$ cat src/rtl/useq_nextaddr.sv
// ============================================================================
// Module   : useq_nextaddr
// Brief    : Microsequencer next-address unit with a registered micro-PC and
//            a circular call/return stack. Define USEQ_STKCHK_EN to enable
//            the sticky stack overflow/underflow flags.
// Revision : 1.0  initial release
// ============================================================================
`default_nettype none

module useq_nextaddr #(
    parameter int            AW     = 12,
    parameter int            DEPTH  = 4,
    parameter logic [AW-1:0] RSTVEC = '0,
    parameter logic [AW-1:0] PFVEC  = {AW{1'b1}}
) (
    input  logic                     clk,
    input  logic                     rst,
    input  logic                     clken,
    input  logic                     pageFAIL,
    input  logic                     call,
    input  logic                     ret,
    input  logic [AW-1:0]            cromJ,
    input  logic [AW-1:0]            dispADDR,
    input  logic [AW-1:0]            skipADDR,
    output logic [AW-1:0]            addr,
    output logic [AW-1:0]            dispRET,
    output logic [AW-1:0]            uPC,
    output logic [$clog2(DEPTH):0]   stkCOUNT,
    output logic                     stkOVF,
    output logic                     stkUNF
);

    localparam int               c_spw  = $clog2(DEPTH);
    localparam logic [c_spw:0]   c_full = (c_spw+1)'(DEPTH);

    // Stack RAM has no reset so it can map onto distributed memory.
    logic [AW-1:0]    r_stack [DEPTH];
    logic [c_spw-1:0] r_sp;
    logic [c_spw:0]   r_count;
    logic [AW-1:0]    r_upc;

    logic [c_spw-1:0] w_top;
    logic             w_push;
    logic             w_pop;
    logic             w_empty;
    logic             w_full;
    logic             w_replace;
    logic             w_push_only;
    logic             w_pop_only;

    assign addr    = rst      ? RSTVEC :
                     pageFAIL ? PFVEC  : (dispADDR | skipADDR | cromJ);
    assign w_top   = r_sp - 1'b1;
    assign dispRET = r_stack[w_top];

    assign w_push      = clken & ~rst & (call | pageFAIL);
    assign w_pop       = clken & ~rst & ret & ~pageFAIL;
    assign w_empty     = (r_count == '0);
    assign w_full      = (r_count == c_full);
    // A simultaneous call/return on an empty stack degenerates to a push.
    assign w_replace   = w_push & w_pop & ~w_empty;
    assign w_push_only = w_push & ~w_replace;
    assign w_pop_only  = w_pop & ~w_push;

    always_ff @(posedge clk) begin
        if (w_replace) begin
            r_stack[w_top] <= addr;
        end else if (w_push_only) begin
            r_stack[r_sp] <= addr;
        end
    end

    always_ff @(posedge clk) begin
        if (rst) begin
            r_upc   <= RSTVEC;
            r_sp    <= '0;
            r_count <= '0;
        end else if (clken) begin
            r_upc <= addr;
            if (w_push_only) begin
                r_sp <= r_sp + 1'b1;
                if (!w_full) begin
                    r_count <= r_count + 1'b1;
                end
            end else if (w_pop_only) begin
                r_sp <= r_sp - 1'b1;
                if (!w_empty) begin
                    r_count <= r_count - 1'b1;
                end
            end
        end
    end

    assign uPC      = r_upc;
    assign stkCOUNT = r_count;

`ifdef USEQ_STKCHK_EN
    logic r_ovf;
    logic r_unf;

    always_ff @(posedge clk) begin
        if (rst) begin
            r_ovf <= 1'b0;
            r_unf <= 1'b0;
        end else begin
            if (w_push_only && w_full) begin
                r_ovf <= 1'b1;
            end
            if (w_pop_only && w_empty) begin
                r_unf <= 1'b1;
            end
        end
    end

    assign stkOVF = r_ovf;
    assign stkUNF = r_unf;
`else
    assign stkOVF = 1'b0;
    assign stkUNF = 1'b0;
`endif

endmodule

`default_nettype wire
$ cat config.mk
export PLATFORM = ihp-sg13g2
export DESIGN_NAME = useq_nextaddr
export DESIGN_NICKNAME = d
export VERILOG_FILES = /design/src/rtl/useq_nextaddr.sv
export SDC_FILE = /design/constraint.sdc
export NUM_CORES = 1
export LEC_CHECK = 0
export BUFFER_PORTS_ARGS = -buffer_cell sg13g2_buf_4
export CAP_MARGIN = 20
export CORE_AREA = 25 25 155 210
export CTS_CLUSTER_SIZE = 5
export DETAILED_ROUTE_END_ITERATION = 7
export DIE_AREA = 0 0 180 235
export MAX_ROUTING_LAYER = Metal4
export SLEW_MARGIN = 5
export SYNTH_ARGS = -nofsm -noshare
export SYNTH_HDL_FRONTEND = slang
export SYNTH_SLANG_ARGS = --single-unit
export TNS_END_PERCENT = 10
$ cat constraint.sdc
create_clock -name clk -period 1.4 [get_ports clk]
set_input_delay 0.35 -clock clk [delete_from_list [all_inputs] [get_ports clk]]
set_output_delay 0.35 -clock clk [all_outputs]
set_load 0.02 [all_outputs]
Word level (Yosys, flattened, before mapping)
Memories as Yosys holds them, arrays and structs flattened.
Index checks and enable logic that the tools add are counted.
{ "totals": {"output_inout_bits": 41, "ramBits": 48, "elab_cells": 48, "latchBits": 0, "romBits": 0, "input_bits": 42, "mem_count": 1, "ff_bits": 17} }
{ "op_classes": {"n_div": 0, "bitwise_logic": 16, "multipliers": 0, "reduce_logical": 5, "n_eq_ne": 3, "n_mux": 16, "add_sub_neg": 4, "shift": 0, "n_lt_le_gt_ge": 0} }
{ "mem_list": {"columns": ["memory", "depth", "word_bits", "read_ports", "rd_ports_with_merged_regs", "write_ports", "line", "source"], "rows": [
  ["r_stack", 4, 12, 1, 0, 1, "37", "logic [AW-1:0] r_stack [DEPTH];"]
]} }
{ "op_table": {"columns": ["cell", "n"], "rows": [
  ["two-way mux 12 bit", 3],
  ["OR 12 bit", 2],
  ["two-way mux 3 bit", 4],
  ["OR reduction 12 bit", 1],
  ["AND 1 bit", 8],
  ["two-way mux 1 bit", 6],
  ["two-way mux 2 bit", 3],
  ["NOT 1 bit", 5],
  ["AND reduction 4 bit", 1],
  ["adder 3 x 1 -> 3 bit, second input constant", 1],
  ["== test 3 bit, second input constant", 1],
  ["zero test 3 bit", 1],
  ["subtractor 3 x 1 -> 3 bit, second input constant", 1],
  ["adder 2 x 1 -> 2 bit, second input constant", 1],
  ["!= test 2 x 1 -> 1 bit, second input constant", 1],
  ["!= test 2 bit, second input constant", 1],
  ["AND reduction 2 bit", 1],
  ["nonzero test 2 bit", 1],
  ["subtractor 2 x 1 -> 2 bit, second input constant", 1],
  ["OR 1 bit", 1]
]} }

Logic depth before layout (Yosys ltp)
{ "depth": {"word_depth": 13, "depth_mapped": 7, "ltp_nobuf": 5} }

Least setup slack after synthesis
No wires, ideal clock.
{ "synth_path": {"path_kind": "input port to flip-flop", "startpoint": "in clken", "endpoint": "mem r_stack[3][10]", "t_arrival_ns": 1.168, "path_stages": 7, "required_time_ns": 1.277, "slack_ns": 0.109, "path_cell_list": "buf_8 nor2b_2 and3_2 nor2b_1 a22oi_1 buf_8 mux2_1"} }
{ "synth_between": {"elab_chain_cells": 12} }
{ "synth_rtl": {"columns": ["item", "line", "source"], "rows": [
  ["start: declaration", "18", "input logic clken,"],
  ["AND 1 bit *", "56, 57", null],
  ["AND 1 bit (2 in series)", "57", "assign w_pop = clken & ~rst & ret & ~pageFAIL;"],
  ["AND 1 bit (2 in series)", "61", "assign w_replace = w_push & w_pop & ~w_empty;"],
  ["NOT 1 bit", "62", "assign w_push_only = w_push & ~w_replace;"],
  ["AND 1 bit", "62", null],
  ["two-way mux 1 bit", "68", "end else if (w_push_only) begin"],
  ["two-way mux 1 bit", "66", "if (w_replace) begin"],
  ["two-way mux 1 bit (not written as such)", "69", "r_stack[r_sp] <= addr;"],
  ["OR reduction 12 bit (no source line)", null, null],
  ["two-way mux 2 bit (no source line) or two-way mux 1 bit (tied branches)", null, null],
  ["end: declaration", "37", null]
]} }
Every way passes the cells marked *; elsewhere a longest branch is shown, timed or not.

Worst setup path after layout
{ "layout_path": {"startpoint": "reg r_sp[1]", "endpoint": "out dispRET[0]"} }
{ "layout_between": {"elab_chain_cells": 2} }
{ "layout_rtl": {"columns": ["item", "line", "source"], "rows": [
  ["start: declaration", "38", "logic [c_spw-1:0] r_sp;"],
  ["start signal: assignment", "81", "r_sp <= r_sp + 1'b1;"],
  ["start signal: assignment", "86", "r_sp <= r_sp - 1'b1;"],
  ["subtractor 2 x 1 -> 2 bit", "53", "assign w_top = r_sp - 1'b1;"],
  ["memory (4 x 12 bit)", null, null],
  ["end: declaration", "26", "output logic [AW-1:0] dispRET,"]
]} }
No other way between the ends.

==> results.json <==
{
  "status": "finished with violations",
  "post-place-cells": 437,
  "fin_crit_sh": 0.9533,
  "drt_pass1_iterations": 4,
  "die-area_mm2": 0.04230,
  "critPathLaunchType": "register",
  "initial_core_util": 0.2474,
  "drtIter0Drc": 84,
  "place_ws_ns": -0.06318,
  "hold_buffers": 0,
  "hold_violations": 0,
  "die_x_um": 180,
  "p_leak_nw": 994.8,
  "layout_setup_ws_ns": 0.06544,
  "stdcell_count": 469,
  "die_h_um": 235,
  "grt_pass1_wl_um": 19880,
  "wire_per_inst_um": 28.22,
  "rsz0062_at_grt": "false",
  "cts.path.max_buffers": 2,
  "cts_buffers": 17,
  "setup_viol": 0,
  "mostFrequentLayoutCells": "buf_4, tiehi, dfrbpq_1",
  "switchingPower_mw": 1.223,
  "drv_slew": 0,
  "slew_headroom": 0.9079,
  "nets": 498,
  "holdWs_ns": 0.3151,
  "grt_max_degree": 17,
  "io_buffers": 80,
  "hpwlAfterDp_um": 10830,
  "fin_worst_skew_ns": 0.009524,
  "clk_latency_ns": 0.30,
  "wl_metal2_um": 7733,
  "clkPwrFrac": 0.362,
  "drv_fanout": 1,
  "critPathKind": "reg2out",
  "seq_area_frac_synth": 0.5493,
  "routed_wirelength_um": 13240,
  "via_per_inst": 5.243,
  "fmax_mhz": 749.3,
  "drcViolationCount": 0,
  "worstPathMaxFanout": 7,
  "root_buffer": "buf_8",
  "antenna_found_initial": 0,
  "ir_drop_v": 0.006303,
  "netlist_area_mm2": 0.005797,
  "avgSynthCellArea_um2": 22.38,
  "min-delay-path-class": "reg2reg",
  "taps": 0,
  "maxCapViolCount": 0,
  "final_common_cell": "buf_4",
  "ys_ff_latch": 65,
  "drive_gt1_frac": 0.2729,
  "fillCellCount": 1455,
  "end_kind": "output pin",
  "ioPinCount": 83,
  "core_area_mm2": 0.02343,
  "std_cell_rows": 48,
  "swShare": 0.1829,
  "grt_pass1_vias": 2686,
  "synthCells": 259,
  "power_density_mw_per_mm2": 776.2,
  "grt_use_total": 0.06057,
  "p_int_mw": 5.464,
  "synthDistinctLibCells": 32,
  "cts_tree": "built",
  "pwr-share-seq": 0.494,
  "p_comb_frac": 0.145,
  "path_clk_slew_ns": 0.03,
  "grt.overflow.total": 0,
  "utilization": 0.3678,
  "h-tree-depth": 4,
  "worstPathArrival_ns": 0.98,
  "violations": "fanout limit",
  "synth_warnings": 1,
  "power_mw": 6.688,
  "drtAntennaViolNets": 0,
  "wl_metal4_um": 220,
  "tightest_slew_ns": 0.2308,
  "syn_to_final_growth_pct": 48.64,
  "gp_congestion": 0.6806,
  "period_needed_ns": 1.335,
  "cts.sinks": 65,
  "diodes": 0,
  "required_ns": 1.05,
  "vias": 2459,
  "metal3_length_um": 5281
}
==> routing by layer <==
metal | global-route usage | up-vias | part of all wire
Metal1 | - | 1335 | -
Metal2 | 0.1179 | 1075 | 0.58
Metal3 | 0.06302 | 49 | 0.40
Metal4 | 0 | 0 | 0.017
Metal5 | - | - | 0
==> final timing paths <==
path                   from             end  slack, ns  depth (start not counted)
max                 r_sp[1]      dispRET[0]       0.07                          3
min          r_stack[0][10]  r_stack[0][10]       0.32                          1
max reg2reg     stkCOUNT[1]   r_stack[3][8]       0.18                          6
min reg2reg  r_stack[0][10]  r_stack[0][10]       0.32                          1
==> sequential cells by signal, indices dropped and copies added (netlist names) <==
name and flops:
r_stack 48, uPC 12, stkCOUNT 3, r_sp 2
==> repair_timing <==
action                                  CTS  global route
endpoints found under the setup margin   12             3
setup buffers                             0             0
gates resized for setup                   5             4
==> Yosys cell counts (all sizes together) <==
library cell | n | area (um^2)
inv | 5 | 27.22
nor2 | 30 | 217.7
dfrbpq | 65 | 3184
a21o | 1 | 12.70
xnor2 | 2 | 29.03
o21ai | 15 | 136.1
nor2b | 5 | 52.62
nand4 | 2 | 21.77
buf | 18 | 212.3
or2 | 1 | 9.072
tiehi | 1 | 7.258
nor3 | 4 | 50.80
or3 | 3 | 38.10
mux2 | 49 | 889.1
mux4 | 12 | 457.2
and3 | 1 | 12.70
and2 | 2 | 18.14
nand2 | 14 | 108.9
a21oi | 3 | 27.22
nand3b | 3 | 38.10
a221oi | 1 | 14.52
tielo | 1 | 7.258
xor2 | 1 | 14.52
nand2b | 4 | 36.29
a22oi | 3 | 32.55
nor4 | 13 | 141.5
==> logic make-up (layout without fill, tap and decap cells) <==
family	count (synthesis)	after routing	share of synthesized area
XOR/XNOR	3	3	0.007512
flip-flops	65	65	0.5493
AO/OA/AOI/OAI	23	23	0.03848
multiplexers	61	61	0.2322
AND/OR/NAND/NOR	82	82	0.1286
buffers and inverters	23	168	0.04132
other	2	67	0.002504
==> critical path, stage by stage (launching register included) <==
cell	delay (ns)
dfrbpq_2	0.21
buf_4	0.14
mux4_1	0.24
buf_4	0.09
==> power by group through the flow <==
stage / Sequential, mW / Combinational (mW) / Clock (mW)
detailed placement: 3.33 / 0.977 / 0
floorplan: 3.28 / 0.572 / 0
CTS: 3.31 / 0.986 / 2.46
global route: 3.34 / 1.06 / 2.54
finish: 3.30 / 0.968 / 2.42
global placement: 3.31 / 0.960 / 0
==> stage by stage <==
step,setup TNS [ns],instance area (um^2)
6_report,0,8617
5_1_grt,0,8617
4_1_cts,0,8573
3_5_place_dp,-0.7200,7713
3_3_place_gp,-0.2601,7713
2_1_floorplan,0,6269
==> area by class of cell <==
type | instances | area, um^2 | share of cell area
Clock buffer | 17 | 749.3 | 0.08697
Tie cell | 67 | 486.3 | 0.05643
Timing Repair Buffer | 131 | 1671 | 0.1939
Clock inverter | 15 | 81.65 | 0.009476
Sequential cell | 65 | 3188 | 0.3700
Inverter | 5 | 27.22 | 0.003159
Multi-Input combinational cell | 169 | 2413 | 0.2801
Power figures use the tool's default switching activity.
